[src/rtl/lsu_pkg.sv]
// Shared types for the load/store unit: access size encodings, FSM states and
// a helper that turns a size code into a byte count.
package lsu_pkg;

  typedef enum logic [1:0] {
    SZ_B = 2'd0,
    SZ_H = 2'd1,
    SZ_W = 2'd2,
    SZ_D = 2'd3
  } size_e;

  typedef enum logic [1:0] {
    IDLE  = 2'd0,
    READ  = 2'd1,
    WRITE = 2'd2,
    RESP  = 2'd3
  } state_e;

  function automatic logic [3:0] size_bytes(input size_e sz);
    return 4'd1 << sz;
  endfunction

endpackage

[src/rtl/lsu_if.sv]
// Bundle of the request/response handshake from the datapath and the
// Data_Memory port; the unit is the slave of requests and drives the memory.
interface lsu_if;
  import lsu_pkg::*;

  logic        req_valid;
  logic        req_ready;
  logic        req_write;
  size_e       req_size;
  logic        req_unsigned;
  logic [63:0] req_addr;
  logic [63:0] req_wdata;

  logic        resp_valid;
  logic        resp_ready;
  logic [63:0] resp_rdata;
  logic        resp_err;

  logic [63:0] Mem_Addr;
  logic [63:0] Write_Data;
  logic        MemWrite;
  logic        MemRead;
  logic [63:0] Read_Data;

  modport slave (
    input  req_valid, req_write, req_size, req_unsigned, req_addr, req_wdata,
    input  resp_ready, Read_Data,
    output req_ready, resp_valid, resp_rdata, resp_err,
    output Mem_Addr, Write_Data, MemWrite, MemRead
  );

  modport master (
    output req_valid, req_write, req_size, req_unsigned, req_addr, req_wdata,
    output resp_ready, Read_Data,
    input  req_ready, resp_valid, resp_rdata, resp_err,
    input  Mem_Addr, Write_Data, MemWrite, MemRead
  );

endinterface

[src/rtl/lsu_load_extend.sv]
// Selects the low 8<<size bits of a dword and sign- or zero-extends them to
// 64 bits; feeding all-ones with zero extension yields a byte-lane mask.
module lsu_load_extend
  import lsu_pkg::*;
(
  input  logic [63:0] rbuf_i,
  input  size_e       size_i,
  input  logic        unsigned_i,
  output logic [63:0] rdata_o
);

  always_comb begin
    rdata_o = rbuf_i;
    case (size_i)
      SZ_B:    rdata_o = {{56{~unsigned_i & rbuf_i[7]}},  rbuf_i[7:0]};
      SZ_H:    rdata_o = {{48{~unsigned_i & rbuf_i[15]}}, rbuf_i[15:0]};
      SZ_W:    rdata_o = {{32{~unsigned_i & rbuf_i[31]}}, rbuf_i[31:0]};
      default: rdata_o = rbuf_i;
    endcase
  end

endmodule

[src/rtl/load_store_unit.sv]
// Initiator for the 64-bit Data_Memory port: one request at a time, sized
// loads with extension, and read-modify-write for sub-dword stores.
module load_store_unit
  import lsu_pkg::*;
#(
  parameter int MEM_BYTES   = 64,
  parameter bit ALIGN_CHECK = 1'b1
) (
  input logic  clk,
  input logic  reset_n,
  lsu_if.slave bus
);

  state_e      state_q, state_d;
  logic [63:0] addr_q, addr_d;
  size_e       size_q, size_d;
  logic        write_q, write_d;
  logic        unsigned_q, unsigned_d;
  logic [63:0] wdata_q, wdata_d;

  logic [63:0] mem_addr_q, mem_addr_d;
  logic [63:0] wr_data_q, wr_data_d;
  logic        mem_write_q, mem_write_d;
  logic        mem_read_q, mem_read_d;
  logic        resp_valid_q, resp_valid_d;
  logic [63:0] resp_rdata_q, resp_rdata_d;
  logic        resp_err_q, resp_err_d;

  logic        req_err;
  logic [63:0] load_data;
  logic [63:0] lane_mask;
  logic [63:0] merged;

  assign req_err = (bus.req_addr > 64'(MEM_BYTES - 8)) ||
                   (ALIGN_CHECK &&
                    ((bus.req_addr[3:0] & (size_bytes(bus.req_size) - 4'd1)) != 4'd0));

  // Read_Data is combinational, so it is used directly in the READ cycle as the read buffer.
  lsu_load_extend u_load_ext (
    .rbuf_i     (bus.Read_Data),
    .size_i     (size_q),
    .unsigned_i (unsigned_q),
    .rdata_o    (load_data)
  );

  lsu_load_extend u_mask_ext (
    .rbuf_i     (64'hFFFF_FFFF_FFFF_FFFF),
    .size_i     (size_q),
    .unsigned_i (1'b1),
    .rdata_o    (lane_mask)
  );

  assign merged = (wdata_q & lane_mask) | (bus.Read_Data & ~lane_mask);

  // Output registers are loaded from the next state, so each output is valid during its state.
  always_comb begin
    state_d      = state_q;
    addr_d       = addr_q;
    size_d       = size_q;
    write_d      = write_q;
    unsigned_d   = unsigned_q;
    wdata_d      = wdata_q;
    mem_addr_d   = 64'd0;
    wr_data_d    = 64'd0;
    mem_write_d  = 1'b0;
    mem_read_d   = 1'b0;
    resp_valid_d = resp_valid_q;
    resp_rdata_d = resp_rdata_q;
    resp_err_d   = resp_err_q;

    case (state_q)
      IDLE: begin
        if (bus.req_valid) begin
          addr_d     = bus.req_addr;
          size_d     = bus.req_size;
          write_d    = bus.req_write;
          unsigned_d = bus.req_unsigned;
          wdata_d    = bus.req_wdata;
          if (req_err) begin
            state_d      = RESP;
            resp_valid_d = 1'b1;
            resp_err_d   = 1'b1;
            resp_rdata_d = 64'd0;
          end else if (!bus.req_write || (bus.req_size != SZ_D)) begin
            state_d    = READ;
            mem_read_d = 1'b1;
            mem_addr_d = bus.req_addr;
          end else begin
            state_d     = WRITE;
            mem_write_d = 1'b1;
            mem_addr_d  = bus.req_addr;
            wr_data_d   = bus.req_wdata;
          end
        end
      end
      READ: begin
        if (write_q) begin
          state_d     = WRITE;
          mem_write_d = 1'b1;
          mem_addr_d  = addr_q;
          wr_data_d   = merged;
        end else begin
          state_d      = RESP;
          resp_valid_d = 1'b1;
          resp_err_d   = 1'b0;
          resp_rdata_d = load_data;
        end
      end
      WRITE: begin
        state_d      = RESP;
        resp_valid_d = 1'b1;
        resp_err_d   = 1'b0;
        resp_rdata_d = 64'd0;
      end
      RESP: begin
        if (bus.resp_ready) begin
          state_d      = IDLE;
          resp_valid_d = 1'b0;
          resp_err_d   = 1'b0;
          resp_rdata_d = 64'd0;
        end
      end
      default: state_d = IDLE;
    endcase
  end

  always_ff @(posedge clk) begin
    if (!reset_n) begin
      state_q      <= IDLE;
      addr_q       <= 64'd0;
      size_q       <= SZ_B;
      write_q      <= 1'b0;
      unsigned_q   <= 1'b0;
      wdata_q      <= 64'd0;
      mem_addr_q   <= 64'd0;
      wr_data_q    <= 64'd0;
      mem_write_q  <= 1'b0;
      mem_read_q   <= 1'b0;
      resp_valid_q <= 1'b0;
      resp_rdata_q <= 64'd0;
      resp_err_q   <= 1'b0;
    end else begin
      state_q      <= state_d;
      addr_q       <= addr_d;
      size_q       <= size_d;
      write_q      <= write_d;
      unsigned_q   <= unsigned_d;
      wdata_q      <= wdata_d;
      mem_addr_q   <= mem_addr_d;
      wr_data_q    <= wr_data_d;
      mem_write_q  <= mem_write_d;
      mem_read_q   <= mem_read_d;
      resp_valid_q <= resp_valid_d;
      resp_rdata_q <= resp_rdata_d;
      resp_err_q   <= resp_err_d;
    end
  end

  assign bus.req_ready  = (state_q == IDLE);
  assign bus.resp_valid = resp_valid_q;
  assign bus.resp_rdata = resp_rdata_q;
  assign bus.resp_err   = resp_err_q;
  assign bus.Mem_Addr   = mem_addr_q;
  assign bus.Write_Data = wr_data_q;
  assign bus.MemWrite   = mem_write_q;
  assign bus.MemRead    = mem_read_q;

endmodule
[src/flat_wrapper.sv]
// flat-port wrapper written by rule: the top's interface ports become plain ports
module load_store_unit_flat import lsu_pkg::*;
#(
  parameter int MEM_BYTES   = 64,
  parameter bit ALIGN_CHECK = 1'b1
)
  (clk, reset_n, bus_req_valid, bus_req_write, bus_req_size, bus_req_unsigned, bus_req_addr, bus_req_wdata, bus_resp_ready, bus_Read_Data, bus_req_ready, bus_resp_valid, bus_resp_rdata, bus_resp_err, bus_Mem_Addr, bus_Write_Data, bus_MemWrite, bus_MemRead);
  lsu_if bus_i ();
  input logic clk;
  input logic reset_n;
  input wire logic [$bits(bus_i.req_valid)-1:0] bus_req_valid;
  input wire logic [$bits(bus_i.req_write)-1:0] bus_req_write;
  input wire logic [$bits(bus_i.req_size)-1:0] bus_req_size;
  input wire logic [$bits(bus_i.req_unsigned)-1:0] bus_req_unsigned;
  input wire logic [$bits(bus_i.req_addr)-1:0] bus_req_addr;
  input wire logic [$bits(bus_i.req_wdata)-1:0] bus_req_wdata;
  input wire logic [$bits(bus_i.resp_ready)-1:0] bus_resp_ready;
  input wire logic [$bits(bus_i.Read_Data)-1:0] bus_Read_Data;
  output wire logic [$bits(bus_i.req_ready)-1:0] bus_req_ready;
  output wire logic [$bits(bus_i.resp_valid)-1:0] bus_resp_valid;
  output wire logic [$bits(bus_i.resp_rdata)-1:0] bus_resp_rdata;
  output wire logic [$bits(bus_i.resp_err)-1:0] bus_resp_err;
  output wire logic [$bits(bus_i.Mem_Addr)-1:0] bus_Mem_Addr;
  output wire logic [$bits(bus_i.Write_Data)-1:0] bus_Write_Data;
  output wire logic [$bits(bus_i.MemWrite)-1:0] bus_MemWrite;
  output wire logic [$bits(bus_i.MemRead)-1:0] bus_MemRead;
  assign bus_i.req_valid = bus_req_valid;
  assign bus_i.req_write = bus_req_write;
  assign bus_i.req_size = bus_req_size;
  assign bus_i.req_unsigned = bus_req_unsigned;
  assign bus_i.req_addr = bus_req_addr;
  assign bus_i.req_wdata = bus_req_wdata;
  assign bus_i.resp_ready = bus_resp_ready;
  assign bus_i.Read_Data = bus_Read_Data;
  assign bus_req_ready = bus_i.req_ready;
  assign bus_resp_valid = bus_i.resp_valid;
  assign bus_resp_rdata = bus_i.resp_rdata;
  assign bus_resp_err = bus_i.resp_err;
  assign bus_Mem_Addr = bus_i.Mem_Addr;
  assign bus_Write_Data = bus_i.Write_Data;
  assign bus_MemWrite = bus_i.MemWrite;
  assign bus_MemRead = bus_i.MemRead;
  load_store_unit #(.MEM_BYTES(MEM_BYTES), .ALIGN_CHECK(ALIGN_CHECK)) u_core (.clk(clk), .reset_n(reset_n), .bus(bus_i));
endmodule
[config.mk]
export PLATFORM = ihp-sg13g2
export DESIGN_NAME = load_store_unit_flat
export DESIGN_NICKNAME = d
export VERILOG_FILES = /design/src/rtl/lsu_pkg.sv /design/src/rtl/lsu_if.sv /design/src/rtl/lsu_load_extend.sv /design/src/rtl/load_store_unit.sv /design/src/flat_wrapper.sv
export SDC_FILE = /design/constraint.sdc
export NUM_CORES = 1
export LEC_CHECK = 0
export ABC_AREA = 1
export BUFFER_PORTS_ARGS = -buffer_cell sg13g2_buf_2
export CORE_MARGIN = 20
export CORE_UTILIZATION = 50
export CTS_BUF_LIST = sg13g2_buf_8
export DETAILED_ROUTE_END_ITERATION = 8
export PLACE_DENSITY_LB_ADDON = 0.15
export SETUP_SLACK_MARGIN = 0.5
export SLEW_MARGIN = 10
export SYNTH_ARGS = -nofsm -noshare
export SYNTH_HDL_FRONTEND = slang
export SYNTH_SLANG_ARGS = --single-unit
[constraint.sdc]
create_clock -name clk -period 2.1 [get_ports clk]
set_input_delay 0.315 -clock clk [delete_from_list [all_inputs] [get_ports clk]]
set_output_delay 0.315 -clock clk [all_outputs]
set_load 0.03 [all_outputs]
[ihp-sg13g2_excerpts/config.mk]
# From ihp-sg13g2/config.mk (excerpt)
# A value set with ?= is a default, which the design's own settings replace.
export DONT_USE_CELLS += \
sg13g2_lgcp_1 \
sg13g2_sighold \
sg13g2_slgcp_1 \
sg13g2_dfrbp_2
export MIN_ROUTING_LAYER    ?= Metal2
export MAX_ROUTING_LAYER    ?= Metal5
[ihp-sg13g2_excerpts/tech.lef]
# From ihp-sg13g2/lef/sg13g2_tech.lef (excerpt)
LAYER Metal1
  TYPE ROUTING ;
  DIRECTION HORIZONTAL ;
  PITCH 0.42 ;
  WIDTH 0.16 ;
END Metal1
LAYER Metal2
  TYPE ROUTING ;
  DIRECTION VERTICAL ;
  PITCH 0.48 ;
  WIDTH 0.20 ;
END Metal2
LAYER Metal3
  TYPE ROUTING ;
  DIRECTION HORIZONTAL ;
  PITCH 0.42 ;
  WIDTH 0.20 ;
END Metal3
LAYER Metal4
  TYPE ROUTING ;
  DIRECTION VERTICAL ;
  PITCH 0.48 ;
  WIDTH 0.20 ;
END Metal4
LAYER Metal5
  TYPE ROUTING ;
  DIRECTION HORIZONTAL ;
  PITCH 0.42 ;
  WIDTH 0.20 ;
END Metal5
# From ihp-sg13g2/lef/sg13g2_stdcell.lef (excerpt)
SITE CoreSite
  CLASS CORE ;
  SIZE 0.48 BY 3.78 ;
END CoreSite
[ihp-sg13g2_excerpts/setRC.tcl]
# From ihp-sg13g2/setRC.tcl (excerpt)
# Resistance in kohm and capacitance in pF, per um of wire. Final timing uses extracted values instead.
set_layer_rc -layer Metal2 -resistance 2.53519E-03 -capacitance 1.69121E-04
set_layer_rc -layer Metal3 -resistance 1.54329E-03 -capacitance 1.82832E-04
set_layer_rc -layer Metal4 -resistance 6.31424E-04 -capacitance 1.66454E-04
set_layer_rc -layer Metal5 -resistance 6.84051E-04 -capacitance 8.57431E-05
set_wire_rc -signal -resistance 2.07259E-03 -capacitance 1.73072E-04
set_wire_rc -clock -resistance 2.48603E-03 -capacitance 1.44812E-04
[ihp-sg13g2_excerpts/cells.lib]
/* An excerpt, not the whole library; the values are those that the flow read. It holds, for a
   selection of cell families, the type with the most instances after synthesis of the first run.
   Some cells of the worst setup path after synthesis of the first run are included. Some of that
   path's arcs have their delay table, in full. The other tables are samples, cut to their first
   index points. Everything else is left out. */
/* ihp-sg13g2/lib/sg13g2_stdcell_typ_1p20V_25C.lib */
library (sg13g2_stdcell_typ_1p20V_25C) {
  delay_model : table_lookup;
  capacitive_load_unit (1,pf);
  leakage_power_unit : "1pW";
  time_unit : "1ns";
  voltage_unit : "1V";
  nom_temperature : 25;
  nom_voltage : 1.2;
  operating_conditions (sg13g2_stdcell_typ_1p20V_25C) {
    process : 1;
    temperature : 25;
    voltage : 1.2;
  }
  lu_table_template (TIMING_DELAY_7x7ds1) {
    variable_1 : input_net_transition;
    variable_2 : total_output_net_capacitance;
  }
  power_lut_template (passive_POWER_7x1ds1) {
    variable_1 : input_transition_time;
  }
  cell (sg13g2_a21oi_1) {
    area : 9.072;
    cell_leakage_power : 114.477;
    pin (Y) {
      direction : "output";
      function : "!((A1*A2)+B1)";
      max_capacitance : 0.3;
    }
    pin (A1) {
      direction : "input";
      capacitance : 0.00301392;
    }
    pin (A2) {
      direction : "input";
      capacitance : 0.00304949;
    }
    pin (B1) {
      direction : "input";
      capacitance : 0.00287829;
    }
  }
  cell (sg13g2_buf_2) {
    area : 9.072;
    pin (X) {
      direction : "output";
      function : "A";
      max_capacitance : 0.6;
      timing () {
        related_pin : "A";
        timing_sense : positive_unate;
        timing_type : combinational;
        cell_fall (TIMING_DELAY_7x7ds1) {
          index_1 ("0.0186, 0.0966, 0.174, 0.3294, 0.6408, 1.263, 2.5074");
          index_2 ("0.001, 0.0468, 0.078, 0.1296, 0.216, 0.36, 0.6");
          values ( \
            "0.0610477, 0.122568, 0.157706, 0.215185, 0.311077, 0.470558, 0.736255", \
            "0.0973287, 0.160149, 0.195372, 0.252816, 0.348678, 0.508213, 0.773823", \
            "0.121182, 0.185907, 0.221283, 0.278717, 0.374545, 0.533945, 0.799671", \
            "0.154834, 0.224317, 0.259635, 0.317004, 0.4127, 0.572011, 0.837483", \
            "0.200369, 0.278554, 0.314848, 0.371552, 0.466412, 0.625818, 0.890958", \
            "0.25536, 0.348347, 0.386094, 0.442896, 0.537948, 0.696205, 0.961124", \
            "0.323575, 0.436744, 0.478766, 0.539276, 0.635419, 0.794093, 1.05872" \
          );
        }
      }
    }
    pin (A) {
      direction : "input";
      capacitance : 0.00261926;
    }
  }
  cell (sg13g2_dfrbpq_1) {
    area : 48.9888;
    cell_leakage_power : 510.516;
    pin (Q) {
      direction : "output";
      function : "IQ";
      max_capacitance : 0.3;
    }
    pin (CLK) {
      direction : "input";
      capacitance : 0.00276968;
      internal_power () {
        rise_power (passive_POWER_7x1ds1) {
          index_1 ("0.0186, 0.0966");
          values ( \
            "0.0110468, 0.0106605" \
          );
        }
      }
    }
    pin (D) {
      direction : "input";
      capacitance : 0.00141962;
    }
    pin (RESET_B) {
      direction : "input";
      capacitance : 0.00508666;
    }
    ff (IQ,IQN) {
      clear : "RESET_B'";
      clocked_on : "CLK";
      next_state : "D";
    }
  }
  cell (sg13g2_nand2_1) {
    area : 7.2576;
    cell_leakage_power : 81.2456;
    pin (Y) {
      direction : "output";
      function : "!(A*B)";
      max_capacitance : 0.3;
    }
    pin (A) {
      direction : "input";
      capacitance : 0.00288593;
    }
    pin (B) {
      direction : "input";
      capacitance : 0.00297812;
    }
  }
  cell (sg13g2_nand3_1) {
    area : 9.072;
    pin (Y) {
      direction : "output";
      function : "!(A*B*C)";
      max_capacitance : 0.3;
      timing () {
        related_pin : "A";
        timing_sense : negative_unate;
        timing_type : combinational;
        cell_rise (TIMING_DELAY_7x7ds1) {
          index_1 ("0.0186, 0.0966, 0.174, 0.3294, 0.6408, 1.263, 2.5074");
          index_2 ("0.001, 0.0234, 0.039, 0.0648, 0.108, 0.18, 0.3");
          values ( \
            "0.0256186, 0.0893872, 0.132626, 0.204086, 0.323584, 0.523091, 0.854981", \
            "0.0492942, 0.132368, 0.176997, 0.248766, 0.368561, 0.568178, 0.900278", \
            "0.0610425, 0.166523, 0.216295, 0.290763, 0.410918, 0.610094, 0.942383", \
            "0.0764684, 0.219743, 0.282208, 0.3685, 0.496372, 0.6983, 1.03041", \
            "0.093772, 0.296743, 0.380926, 0.493789, 0.64748, 0.868578, 1.20932", \
            "0.109851, 0.394886, 0.516224, 0.669968, 0.874703, 1.14801, 1.53438", \
            "0.116703, 0.512206, 0.685813, 0.909425, 1.19502, 1.56868, 2.06045" \
          );
        }
      }
    }
    pin (A) {
      direction : "input";
      capacitance : 0.00287977;
    }
    pin (B) {
      direction : "input";
      capacitance : 0.00300949;
    }
    pin (C) {
      direction : "input";
      capacitance : 0.00297917;
    }
  }
  cell (sg13g2_nor3_1) {
    area : 9.072;
    pin (Y) {
      direction : "output";
      function : "!(A+B+C)";
      max_capacitance : 0.3;
      timing () {
        related_pin : "C";
        timing_sense : negative_unate;
        timing_type : combinational;
        cell_rise (TIMING_DELAY_7x7ds1) {
          index_1 ("0.0186, 0.0966, 0.174, 0.3294, 0.6408, 1.263, 2.5074");
          index_2 ("0.001, 0.0234, 0.039, 0.0648, 0.108, 0.18, 0.3");
          values ( \
            "0.05497, 0.255903, 0.392517, 0.618077, 0.995398, 1.62475, 2.67217", \
            "0.079928, 0.28532, 0.42247, 0.648649, 1.02742, 1.6559, 2.70405", \
            "0.0963977, 0.315647, 0.452484, 0.678887, 1.0568, 1.68655, 2.73439", \
            "0.11943, 0.375461, 0.516709, 0.74326, 1.12112, 1.75048, 2.79877", \
            "0.152682, 0.473243, 0.633798, 0.873176, 1.25466, 1.88333, 2.93113", \
            "0.200094, 0.611651, 0.809913, 1.09075, 1.50509, 2.14683, 3.19143", \
            "0.268871, 0.802406, 1.05985, 1.41127, 1.91209, 2.6306, 3.7215" \
          );
        }
      }
    }
    pin (A) {
      direction : "input";
      capacitance : 0.00301098;
    }
    pin (B) {
      direction : "input";
      capacitance : 0.00302226;
    }
    pin (C) {
      direction : "input";
      capacitance : 0.00289876;
    }
  }
  cell (sg13g2_o21ai_1) {
    area : 9.072;
    cell_leakage_power : 126.64;
    pin (Y) {
      direction : "output";
      function : "!((A1+A2)*B1)";
      max_capacitance : 0.3;
    }
    pin (A1) {
      direction : "input";
      capacitance : 0.00337155;
    }
    pin (A2) {
      direction : "input";
      capacitance : 0.0033406;
    }
    pin (B1) {
      direction : "input";
      capacitance : 0.00320963;
    }
  }
}
# Word level (Yosys, flattened, before mapping)
# Index checks and enable logic that the tools add are counted.
word_totals:
  wordCells: 83
  n_memories: 0
  out_inout_bits: 197
  rom_bits: 0
  input_bits: 200
  latch_bits: 0
  ff_bits: 330
  ramBits: 0
classes:
  div: 0
  bitwise: 12
  n_reduce_logical: 10
  multipliers: 0
  n_lt_le_gt_ge: 1
  shifts: 1
  muxes: 35
  eq_ne: 10
  add_sub_neg: 1
ops:
  columns: ["operator", "n"]
  rows:
  - ["$mux 64", 11]
  - ["$pmux 64 s3", 2]
  - ["$pmux 64 s2", 2]
  - ["$pmux 64 s4", 1]
  - ["$and 64x64->64", 2]
  - ["$gt 64x6->1 const B", 1]
  - ["$not 64->64", 1]
  - ["$or 64x64->64", 1]
  - ["$mux 1", 11]
  - ["$mux 2", 4]
  - ["$ne 2x2->1 const B", 4]
  - ["$pmux 1 s4", 2]
  - ["$pmux 2 s4", 1]
  - ["$eq 2x2->1 const B", 3]
  - ["$and 4x4->4", 1]
  - ["$eq 2x1->1 const B", 2]
  - ["$logic_not 2->1", 2]
  - ["$not 1->1", 4]
  - ["$reduce_and 2->1", 2]
  - ["$reduce_and 4->1", 1]
  - ["$reduce_bool 4->1", 1]
  - ["$reduce_or 4->1", 1]
  - ["$shl 1x2->4 const A", 1]
  - ["$sub 4x1->4 const B", 1]
  - ["5 further kinds", 8]

# Logic depth before layout (Yosys ltp)
# Gate-level depths: netlist of the first run.
depth:
  word_depth: 8
  depth_mapped: 13
  depth_no_buf: 10

# Hierarchy
# From an unflattened synthesis of the first run, not the netlist that was laid out.
unflattened:
  cells_unflattened: 1961
  area_unflattened_um2: 29979.3
by_module_without_submodules:
  columns: ["module", "cells_per_inst", "instances", "area_each_um2"]
  rows:
  - ["load_store_unit", 1685, 1, 27704.1]
  - ["lsu_load_extend", 138, 2, 1137.6]

# Least setup slack after synthesis of the first run
# No wires, ideal clock.
synth_timing:
  path_type: "input port to flip-flop"
  start: "in bus_req_addr[25]"
  end: "reg u_core.resp_rdata_q[19], in the netlist u_core.bus.resp_rdata[19]"
  cell_stages: 12
  t_required_ps: 1979
  slack_ps: 825
  arrival_time_ps: 1154
  path_cell_list: "nor2_1 > nand2_1 > nor3_1 > nand2_1 > nor2_1 > nand3_1 > buf_1 > buf_2 > buf_2 > nand3_1 > nand2_1 > nor2_1"
synth_between:
  elab_chain_len: 4
synth_lines:
  columns: ["item", "line_no", "source"]
  rows:
  - ["start: declaration", "flat_wrapper.sv:15", "input wire logic [$bits(bus_i.req_addr)-1:0] bus_req_addr;"]
  - ["$gt 64x6->1", "load_store_unit.sv:34", "assign req_err = (bus.req_addr > 64'(MEM_BYTES - 8)) ||"]
  - ["$logic_or 1x1->1", "load_store_unit.sv:34", null]
  - ["$ne 2x1->1 (no source line)", null, null]
  - ["$reduce_and 4->1 (no source line)", null, null]
  - ["end signal: assignment", "load_store_unit.sv:154", "resp_rdata_q <= resp_rdata_d;"]
  - ["end: declaration", "load_store_unit.sv:26", "logic [63:0] resp_rdata_q, resp_rdata_d;"]
# No other way between the ends.
# A chain may end at the register's enable or synchronous reset.

# Worst setup path in the final report of the first run
layout_timing:
  start: "in bus_req_addr[45]"
  end: "reg u_core.wr_data_q[1], in the netlist u_core.bus.Write_Data[1]"
layout_between:
  elab_chain_len: 5
layout_lines:
  columns: ["item", "line_no", "source"]
  rows:
  - ["$gt 64x6->1", "load_store_unit.sv:34", null]
  - ["$logic_or 1x1->1", "load_store_unit.sv:34", null]
  - ["$mux 64", "load_store_unit.sv:79", "if (req_err) begin"]
  - ["$mux 64", "load_store_unit.sv:73", "if (bus.req_valid) begin"]
  - ["$pmux 64 s2", "load_store_unit.sv:71", "case (state_q)"]
  - ["end signal: assignment", "load_store_unit.sv:150", "wr_data_q <= wr_data_d;"]
  - ["end: declaration", "load_store_unit.sv:22", "logic [63:0] wr_data_q, wr_data_d;"]
# No other way between the ends.

# The excerpt's cells in the synthesized netlist of the first run
synth_cells_by_type:
  columns: ["cell_type", "n", "total_area_um2"]
  rows:
  - ["dfrbpq_1", 330, 16166.3]
  - ["nand2_1", 330, 2395.0]
  - ["a21oi_1", 207, 1877.9]
  - ["nand3_1", 176, 1596.7]
  - ["o21ai_1", 173, 1569.5]
  - ["nor3_1", 61, 553.4]
  - ["buf_2", 23, 208.7]
  - ["types not in the excerpt (18)", 527, 3824.8]
  - ["total", 1827, 28192.1]

# Slew, load and delay along the worst setup path after synthesis of the first run
# No wires, ideal clock.
synth_path_start:
  path_type: "input port to flip-flop"
  input_arrival_ns: 0.3150
synth_path_arcs:
  columns: ["cell_type", "arc", "edges", "input_slew_ns", "output_load_pF", "cell_delay_ns"]
  rows:
  - ["nor2_1", "A->Y", "fall->rise", 0.0000, 0.0062, 0.0663]
  - ["nand2_1", "B->Y", "rise->fall", 0.0672, 0.0028, 0.0586]
  - ["nor3_1", "C->Y", "fall->rise", 0.0374, 0.0031, 0.0799]
  - ["nand2_1", "B->Y", "rise->fall", 0.0812, 0.0028, 0.0633]
  - ["nor2_1", "B->Y", "fall->rise", 0.0406, 0.0031, 0.0546]
  - ["nand3_1", "C->Y", "rise->fall", 0.0486, 0.0022, 0.0746]
  - ["buf_1", "A->X", "fall->fall", 0.0670, 0.0081, 0.0908]
  - ["buf_2", "A->X", "fall->fall", 0.0363, 0.0268, 0.1041]
  - ["buf_2", "A->X", "fall->fall", 0.0534, 0.0284, 0.1145]
  - ["nand3_1", "A->Y", "fall->rise", 0.0561, 0.0029, 0.0433]
  - ["nand2_1", "A->Y", "rise->fall", 0.0381, 0.0028, 0.0440]
  - ["nor2_1", "B->Y", "fall->rise", 0.0425, 0.0014, 0.0449]
synth_capture:
  arrival_time_ns: 1.1540
  t_required_ns: 1.9792
  slack_ns: 0.8253

==> results of run 1 <==
-- state kept, by name, indices dropped and copies added, names as in the netlist --
signal,count
u_core.bus.Write_Data,64
u_core.wdata_q,64
u_core.bus.MemRead,1
u_core.unsigned_q,1
u_core.bus.MemWrite,1
u_core.bus.resp_valid,1
u_core.bus.resp_rdata,64
u_core.state_q,2
u_core.bus.resp_err,1
u_core.size_q,2
u_core.addr_q,64
u_core.write_q,1
u_core.bus.Mem_Addr,64
-- timing repair --
| item | in CTS | in global routing |
|---|---|---|
| endpoints found under the setup margin | 107 | 120 |
| setup buffers | 3 | 4 |
| pin swaps | 1 | 4 |
| resized for setup | 4 | 28 |
| hold buffers | 0 | 0 |
-- final cells by class --
type	count	area share [%]
Timing Repair Buffer	620	14.85
Sequential cell	330	44.89
Multi-Input combinational cell	1174	27.15
Clock inverter	1	0.05038
Clock buffer	57	3.733
Inverter	175	2.675
Tie cell	330	6.650
-- layer usage --
metal | vias up | part of all wire [%] | track usage [%] | wire length [um]
Metal3 | 313 | 44 | 17.91 | 29750
Metal5 | - | 0 | 0 | 0
Metal1 | 7546 | - | - | -
Metal4 | 0 | 3.7 | 0.3141 | 2539
Metal2 | 6175 | 52 | 28.37 | 35670
-- worst max-delay path: cells and delay by family --
family	cells	cell delay [ns]
AO/OA/AOI/OAI	1	0.10
buffers and inverters	3	0.43
AND/OR/NAND/NOR	7	0.79
-- synth_stat cells, types with 7 or more instances --
library cell  number  area, sq um
nor3_1            61        553.4
nand2b_1          35        317.5
dfrbpq_1         330        16170
o21ai_1          173         1569
buf_8              7        165.1
nand3_1          176         1597
nor2_1           173         1256
buf_4              9        130.6
inv_1            172        936.2
buf_2             23        208.7
nand2_1          330         2395
a21oi_1          207         1878
buf_1            108        783.8
-- per-stage QoR --
| step | cell area [sq um] | setup slack (ns) | power [mW] |
|---|---|---|---|
| 2_1_floorplan | 30580 | 0.8253 | 10.24 |
| 3_3_place_gp | 34520 | 0.2791 | 10.83 |
| 3_5_place_dp | 34520 | 0.2669 | 10.87 |
| 4_1_cts | 35920 | 0.4931 | 14.42 |
| 5_1_grt | 36020 | 0.4934 | 14.89 |
| 6_report | 36020 | 0.6269 | 14.41 |
-- power breakdown --
| part | switching (mW) | total (mW) | internal [mW] |
|---|---|---|---|
| logic | 1.12 | 1.67 | 0.558 |
| clock network | 1.58 | 3.59 | 2.01 |
| registers | 0.109 | 9.15 | 9.04 |
| total | 2.81 | 14.4 | 11.6 |
-- final timing paths --
path                                         endpoint                      startpoint  slack [ns]  depth (start not counted)
setup / recovery  u_core.bus.Write_Data[1]$_SDFF_PN0_                bus_req_addr[45]        0.63                         11
hold / removal         u_core.wdata_q[2]$_SDFFE_PN0P_                bus_req_wdata[2]        0.20                          3
setup reg to reg      u_core.wdata_q[19]$_SDFFE_PN0P_  u_core.state_q[0]$_SDFFE_PN0P_        0.64                         10
hold reg to reg    u_core.bus.Mem_Addr[44]$_SDFF_PN0_  u_core.addr_q[44]$_SDFFE_PN0P_        0.28                          2
-- logic make-up after synthesis --
| family | share of synthesized area (%) |
|---|---|
| other | 0.02574 |
| buffers and inverters | 7.980 |
| DFF | 57.34 |
| and+or+nand+nor | 22.42 |
| AOI/OAI and AO/OA | 12.23 |
==> flow_metrics.env, run 1 <==
export IMPL_syn_to_final_growth_pct=27.75
export IMPL_h_tree_depth=3
export IMPL_critical_path_arrival_ns=1.63
export IMPL_dr_first_iter_drc_count=640
export IMPL_clock_latency_ns=0.30
export IMPL_crit_slowest_cell="buf_2"
export IMPL_drive_gt1_share_pct=18.98
export IMPL_post_place_cells=2622
export IMPL_worst_pin_slew_ns=0.3636
export IMPL_synth_avg_cell_area_sq_um=15.43
export IMPL_die_h_um=277.5
export IMPL_ios=397
export IMPL_layout_worst_path_cycle_share_pct=70.15
export IMPL_hp_class="input port to flop"
export IMPL_drt_total_wl_um=67960
export IMPL_drv_slew=0
export IMPL_vdd_drop_max_mv=8.376
export IMPL_setup_violations=0
export IMPL_route_detailed_drc=0
export IMPL_antenna_found_initial=0
export IMPL_netlist_area_sq_mm=0.02819
export IMPL_finClkSkew_ns=0.01486
export IMPL_antenna_left=0
export IMPL_wl_per_cell_um=25.29
export IMPL_cts_tree="built"
export IMPL_cts_buffer_depth=3
export IMPL_cts_sinks=330
export IMPL_powerDensity_mw_per_mm2=400.1
export IMPL_grt_first_pass_wirelength_um=101700
export IMPL_crit_fanout=8
export IMPL_drv_fanout=0
export IMPL_grt_start_max_net_pins=9
export IMPL_synth_seq_area_share_pct=57.34
export IMPL_final_cell_mix="431 x buf_2, 330 x dfrbpq_1, 330 x tiehi, 328 x nand2_1, 207 x a21oi_1"
export IMPL_clk_pin_slew_ns=0.03
export IMPL_grt_overflow_total=0
export IMPL_cap_violations=0
export IMPL_cp_end_kind="flop"
export IMPL_clock_fmax_mhz=678.8
export IMPL_grt_usage_pct=11.37
export IMPL_multiInputGateArea_sq_mm=0.009780
export IMPL_final_util_pct=64.81
export IMPL_setup_tns_ns=0
export IMPL_grt_pass1_vias=14454
export IMPL_dr_pass1_iters=5
export IMPL_cp_data_required_time_ns=2.25
export IMPL_ys_warn_count=1
export IMPL_rsz0062_at_grt="yes"
export IMPL_synthCells=1827
export IMPL_via_per_inst=5.223
export IMPL_ys_ff_latch=330
export IMPL_min_period_ns=1.473
export IMPL_fp_dieW_um=277.5
export IMPL_final_cells=2687
export IMPL_final_common_cell="buf_2"
export IMPL_dr_total_vias=14034
export IMPL_die_area_sq_mm=0.07698
export IMPL_dominantRegCellSynth="dfrbpq_1"
export IMPL_initial_core_util_pct=50.73
export IMPL_power_leakage_nw=1381
export IMPL_slew_limit_headroom_pct=85.50
export IMPL_nNetsFinal=2882
export IMPL_portBuffers=396
export IMPL_cpPeakStageDelay_ns=0.19
export IMPL_diodes=0
export IMPL_coreArea_sq_mm=0.05557
export IMPL_cp_cell_sequence="buf_2 -> nor2_1 -> nand2_1 -> nor2_1 -> and2_1 -> nand2_1 -> nor3_2 -> buf_2 -> buf_1 -> nand3_1 -> a21oi_1"
export IMPL_startpoint_type="input port"
export IMPL_outcome="completed"
export IMPL_gp_routability_congestion=0.5893
export IMPL_cts_root_buf="buf_8"
export IMPL_tap_cells=0
export IMPL_yosysUniqueCellTypes=25
export IMPL_n_fill_cell=2991
export IMPL_fin_hold_ws_ns=0.1975
export IMPL_register_area_sq_mm=0.01617
export IMPL_hold_viol_final=0
export IMPL_dpl_hpwl_um=56390
export IMPL_std_cell_rows=62
export IMPL_cts_made_buffers=51
export IMPL_critPathKind="input port to flop"
No activity file was read; power rests on OpenSTA's default activity.
==> run 2: changes to the inputs <==
clock period = 1.3 ns   (was 2.1 ns; I/O delays follow)
==> flow_metrics.env, run 2 (synthesis gave the netlist of run 1 again) <==
export IMPL_outcome="finished, violations left"
export IMPL_violations="setup timing"
export IMPL_postCtsHoldBufs=0
export IMPL_nNetsFinal=3060
export IMPL_hold_depth=3
export IMPL_fin_ws_ns=-0.05392
export IMPL_critical_path_arrival_ns=1.52
export IMPL_cts_made_buffers=51
export IMPL_initial_core_util_pct=50.73
export IMPL_grt_pass1_vias=15151
export IMPL_slew_limit_headroom_pct=91.32
export IMPL_clock_latency_ns=0.30
export IMPL_finClkSkew_ns=0.01466
export IMPL_fp_dieW_um=277.5
export IMPL_powerDensity_mw_per_mm2=601.6
export IMPL_coreArea_sq_mm=0.05557
export IMPL_ios=397
export IMPL_worstReg2RegEnd="u_core.bus.resp_err$_SDFFE_PN0P_"
export IMPL_n_fill_cell=2569
export IMPL_clk_pin_slew_ns=0.04
export IMPL_std_cell_rows=62
export IMPL_via_per_inst=5.262
export IMPL_diodes=0
export IMPL_syn_to_final_growth_pct=44.99
export IMPL_r2r_cells=15
export IMPL_cts_sinks=330
export IMPL_final_util_pct=73.56
export IMPL_cap_violations=0
export IMPL_antenna_left=0
export IMPL_dpl_hpwl_um=57880
export IMPL_cts_buffer_depth=3
export IMPL_r2r_slack_ns=-0.05
export IMPL_gr_usage_metal3_pct=18.53
export IMPL_multiInputGateArea_sq_mm=0.01037
export IMPL_power_leakage_nw=1214
export IMPL_drive_gt1_share_pct=28.19
export IMPL_tap_cells=0
export IMPL_clock_fmax_mhz=738.6
export IMPL_worst_pin_slew_ns=0.2176
export IMPL_dr_first_iter_drc_count=922
export IMPL_r2r_start="u_core.state_q[1]$_SDFFE_PN0P_"
export IMPL_cts_root_buf="buf_8"
export IMPL_cts_tree="built"
export IMPL_drv_fanout=0
export IMPL_final_common_cell="buf_2"
export IMPL_grt_first_pass_wirelength_um=106600
export IMPL_dr_total_vias=15080
export IMPL_cp_data_required_time_ns=1.47
export IMPL_gp_routability_congestion=0.5932
export IMPL_die_h_um=277.5
export IMPL_die_area_sq_mm=0.07698
export IMPL_critPathKind="flop to flop"
export IMPL_fin_hold_ws_ns=0.07932
export IMPL_holdPathEnd="u_core.wdata_q[0]$_SDFFE_PN0P_"
export IMPL_dr_pass1_iters=5
export IMPL_grt_usage_pct=11.90
export IMPL_antenna_found_initial=0
export IMPL_vdd_drop_max_mv=11.49
export IMPL_min_period_ns=1.354
export IMPL_cp_end_kind="flop"
export IMPL_h_tree_depth=3
export IMPL_grt_use_metal2_pct=30.06
export IMPL_rsz0062_at_grt="yes"
export IMPL_hp_class="input port to flop"
export IMPL_wl_per_cell_um=25.76
export IMPL_drv_slew=0
export IMPL_top_usage_layer="Metal2"
export IMPL_min_delay_start="bus_req_wdata[0]"
export IMPL_portBuffers=396
export IMPL_setup_violations=19
export IMPL_drt_total_wl_um=73820
export IMPL_register_area_sq_mm=0.01617
export IMPL_route_detailed_drc=0
export IMPL_final_cell_mix="442 x buf_2, 330 x tiehi, 326 x dfrbpq_1, 286 x nand2_1, 215 x buf_1"
export IMPL_grt_overflow_total=0
export IMPL_layout_worst_path_cycle_share_pct=104.1
export IMPL_startpoint_type="flop"
export IMPL_post_place_ws_ns=-0.3078
export IMPL_hold_viol_final=0
export IMPL_crit_fanout=2
export IMPL_grt_start_max_net_pins=9
export IMPL_gr_usage_metal4_pct=0.2524
## run 2: changes by cell type in the layout (fill, tap and decap cells not counted), sizes merged
| cell | change |
|---|---|
| inv | +1 |
| buf | +178 |
## run 2: repair_timing
action / CTS / global route
pin swaps: 46 / 66
endpoints found under the setup margin: 507 / 527
resized for setup: 226 / 192
hold endpoints to repair: 0 / 0
setup buffers: 41 / 31
## run 2: per-stage QoR
stage | std cells | area [sq um] | power [mW] | setup TNS (ns)
finish | 2866 | 40880 | 24.59 | -0.2815
global route | 2866 | 40880 | 25.37 | -8.182
CTS | 2835 | 39310 | 24.14 | 0
detailed placement | 2735 | 35970 | 17.81 | -27.31
global placement | 2734 | 35960 | 17.73 | -26.14
floorplan | 2156 | 30820 | 16.60 | 0
## run 2: final cells by class
type                    count  share of cell area (%)
inverters                 175                   2.370
flip-flops and latches    330                   39.57
clock inverters             2                 0.03995
clock buffers              57                   3.289
repair buffers            798                   23.50
tie cells                 330                   5.859
multi-input cells        1174                   25.38
## run 2: routing by layer
layer,part of all wire [%],wire length [um]
Metal5,0.018,13
Metal4,4.0,2970
Metal3,42,31350
Metal2,53,39490
## run 2: worst max path at each step
stage	from	to	slack, ns	depth (start not counted)
2_1_floorplan	u_core.state_q[0]$_SDFFE_PN0P_	u_core.bus.Write_Data[47]$_SDFF_PN0_	0.09	11
3_3_place_gp	bus_req_addr[17]	u_core.bus.Write_Data[43]$_SDFF_PN0_	-0.25	13
3_5_place_dp	bus_req_addr[55]	u_core.bus.Write_Data[44]$_SDFF_PN0_	-0.31	12
4_1_cts	u_core.state_q[1]$_SDFFE_PN0P_	u_core.bus.Write_Data[49]$_SDFF_PN0_	0.08	10
5_1_grt	u_core.state_q[0]$_SDFFE_PN0P_	u_core.bus.resp_err$_SDFFE_PN0P_	-0.10	15
6_report	u_core.state_q[1]$_SDFFE_PN0P_	u_core.bus.resp_err$_SDFFE_PN0P_	-0.05	15
## run 2: power breakdown
| group | switching, mW | total, mW | internal [mW] |
|---|---|---|---|
| combinational | 2.12 | 3.97 | 1.84 |
| sequential | 0.203 | 14.8 | 14.6 |
| clock | 2.59 | 5.82 | 3.24 |
| total | 4.91 | 24.6 | 19.7 |
## run 2: worst max-delay path, stage by stage (launching register included)
cell,delay (ns)
dfrbpq_2,0.20
nor2_2,0.08
inv_2,0.05
buf_1,0.07
buf_2,0.08
buf_2,0.08
buf_2,0.07
buf_2,0.07
buf_2,0.07
buf_2,0.07
buf_2,0.07
buf_1,0.06
buf_1,0.07
nand3_1,0.04
nand2_1,0.07
a21oi_2,0.07
==> run 3: changes to the inputs <==
CELL_PAD_IN_SITES_DETAIL_PLACEMENT = 0   (was unset)
CELL_PAD_IN_SITES_GLOBAL_PLACEMENT = 1   (was unset)
CORE_UTILIZATION = 39   (was 50)
GPL_ROUTABILITY_DRIVEN = 1   (was unset)
MAX_ROUTING_LAYER = Metal4   (was unset)
==> flow_metrics.env, run 3 (synthesis gave the netlist of run 1 again) <==
export IMPL_cts_buffer_depth=3
export IMPL_cts_tree="built"
export IMPL_dr_first_iter_drc_count=771
export IMPL_hp_class="input port to flop"
export IMPL_grt_usage_pct=13.63
export IMPL_slew_limit_headroom_pct=92.37
export IMPL_drt_total_wl_um=75550
export IMPL_dpl_hpwl_um=60450
export IMPL_via_per_inst=5.055
export IMPL_gp_routability_congestion=0.7183
export IMPL_fp_dieW_um=308.9
export IMPL_fin_hold_ws_ns=0.06194
export IMPL_setup_tns_ns=0
export IMPL_drv_slew=0
export IMPL_cpPeakStageDelay_ns=0.21
export IMPL_post_place_cells=2748
export IMPL_antenna_left=0
export IMPL_critical_path_arrival_ns=1.47
export IMPL_die_h_um=308.9
export IMPL_min_period_ns=1.278
export IMPL_route_detailed_drc=0
export IMPL_critPathKind="flop to flop"
export IMPL_critPathBufInv=10
export IMPL_drv_fanout=0
export IMPL_rsz0062_at_grt="yes"
export IMPL_dr_pass1_iters=4
export IMPL_r2r_cells=14
export IMPL_std_cell_rows=70
export IMPL_cp_end_kind="flop"
export IMPL_hold_viol_final=0
export IMPL_setup_violations=0
export IMPL_antenna_found_initial=0
export IMPL_nNetsFinal=3083
export IMPL_final_cells=2891
export IMPL_diodes=0
export IMPL_die_area_sq_mm=0.09540
export IMPL_ios=397
export IMPL_wl_per_cell_um=26.13
export IMPL_outcome="completed"
export IMPL_final_common_cell="buf_2"
export IMPL_finClkSkew_ns=0.008922
export IMPL_cts_sinks=330
export IMPL_portBuffers=396
export IMPL_drive_gt1_share_pct=30.27
export IMPL_grt_pass1_vias=15129
export IMPL_syn_to_final_growth_pct=51.15
export IMPL_clock_fmax_mhz=782.5
export IMPL_grt_start_max_net_pins=9
export IMPL_cts_made_buffers=51
export IMPL_coreArea_sq_mm=0.07100
export IMPL_cp_cell_sequence="nor2_2 -> inv_2 -> buf_1 -> buf_1 -> buf_1 -> buf_2 -> buf_1 -> buf_1 -> buf_1 -> buf_1 -> buf_1 -> nand3_1 -> nand2_1 -> a21oi_1"
export IMPL_grt_first_pass_wirelength_um=107700
export IMPL_clk_pin_slew_ns=0.03
export IMPL_vdd_drop_max_mv=14.18
export IMPL_crit_fanout=3
export IMPL_cap_violations=0
export IMPL_fin_ws_ns=0.02200
export IMPL_initial_core_util_pct=39.71
export IMPL_layout_worst_path_cycle_share_pct=98.31
export IMPL_startpoint_type="flop"
export IMPL_powerDensity_mw_per_mm2=588.5
export IMPL_clock_latency_ns=0.31
export IMPL_power_leakage_nw=2066
export IMPL_cts_root_buf="buf_8"
export IMPL_worst_pin_slew_ns=0.1913
export IMPL_h_tree_depth=3
export IMPL_dr_total_vias=14614
export IMPL_critPathTopFamily="buffers and inverters"
export IMPL_cp_data_required_time_ns=1.49
export IMPL_final_cell_mix="443 x buf_2, 330 x tiehi, 326 x dfrbpq_1, 256 x nand2_1, 205 x buf_1"
export IMPL_grt_overflow_total=0
export IMPL_post_place_ws_ns=-0.2806
export IMPL_crit_slowest_cell="dfrbpq_2"
export IMPL_tap_cells=0
export IMPL_cpMostUsedCell="buf_1"
export IMPL_hold_depth=3
export IMPL_cp_num_cells=14
## run 3: worst register-to-register path, stage delays in order (launching register included)
cell      delay [ns]
dfrbpq_2        0.21
nor2_2          0.10
inv_2           0.06
buf_1           0.07
buf_1           0.06
buf_1           0.07
buf_2           0.08
buf_1           0.06
buf_1           0.07
buf_1           0.08
buf_1           0.08
buf_1           0.07
nand3_1         0.04
nand2_1         0.05
a21oi_1         0.07
## run 3: stage by stage
stage                     util, %  area (sq um)  power [mW]
final                       60.02         42610       25.08
after global routing        60.02         42610       25.95
after CTS                   55.48         39390       24.31
after detailed placement    51.22         36360       17.93
after global placement      51.21         36360       17.89
after floorplan                 -         30820       16.60
## run 3: timing repair
item,in CTS,in global routing
cloned,0,0
hold buffers,0,0
pin swaps,52,138
setup buffers,29,53
setup endpoints to repair,527,527
gates resized for setup,192,330
## run 3: area by class of cell
type	count	area, sq um
fillers	3910	28390
flip-flops and latches	330	16170
repair buffers	821	11130
multi-input cells	1174	10550
tie cells	330	2395
clock buffers	57	1344
inverters	175	994.3
clock inverters	4	25.40
## run 3: power by group
part	internal, mW	switching, mW	total (mW)
clock network	3.24	2.64	5.88
logic	2.20	2.21	4.41
registers	14.6	0.182	14.8
total	20.0	5.04	25.1
## run 3: path summary, 6_finish.rpt
path | start | end | slack [ns]
setup / recovery | u_core.state_q[1]$_SDFFE_PN0P_ | u_core.bus.resp_err$_SDFFE_PN0P_ | 0.02
hold / removal | bus_req_wdata[2] | u_core.wdata_q[2]$_SDFFE_PN0P_ | 0.06
setup reg to reg | u_core.state_q[1]$_SDFFE_PN0P_ | u_core.bus.resp_err$_SDFFE_PN0P_ | 0.02
hold reg to reg | u_core.addr_q[19]$_SDFFE_PN0P_ | u_core.bus.Mem_Addr[19]$_SDFF_PN0_ | 0.28
## run 3: layer usage
layer	wire, um	GRT usage, %	vias up
Metal4	1598	0.09423	0
Metal1	-	-	7978
Metal3	33220	16.25	218
Metal2	40730	23.87	6418
Metal5	0	-	-
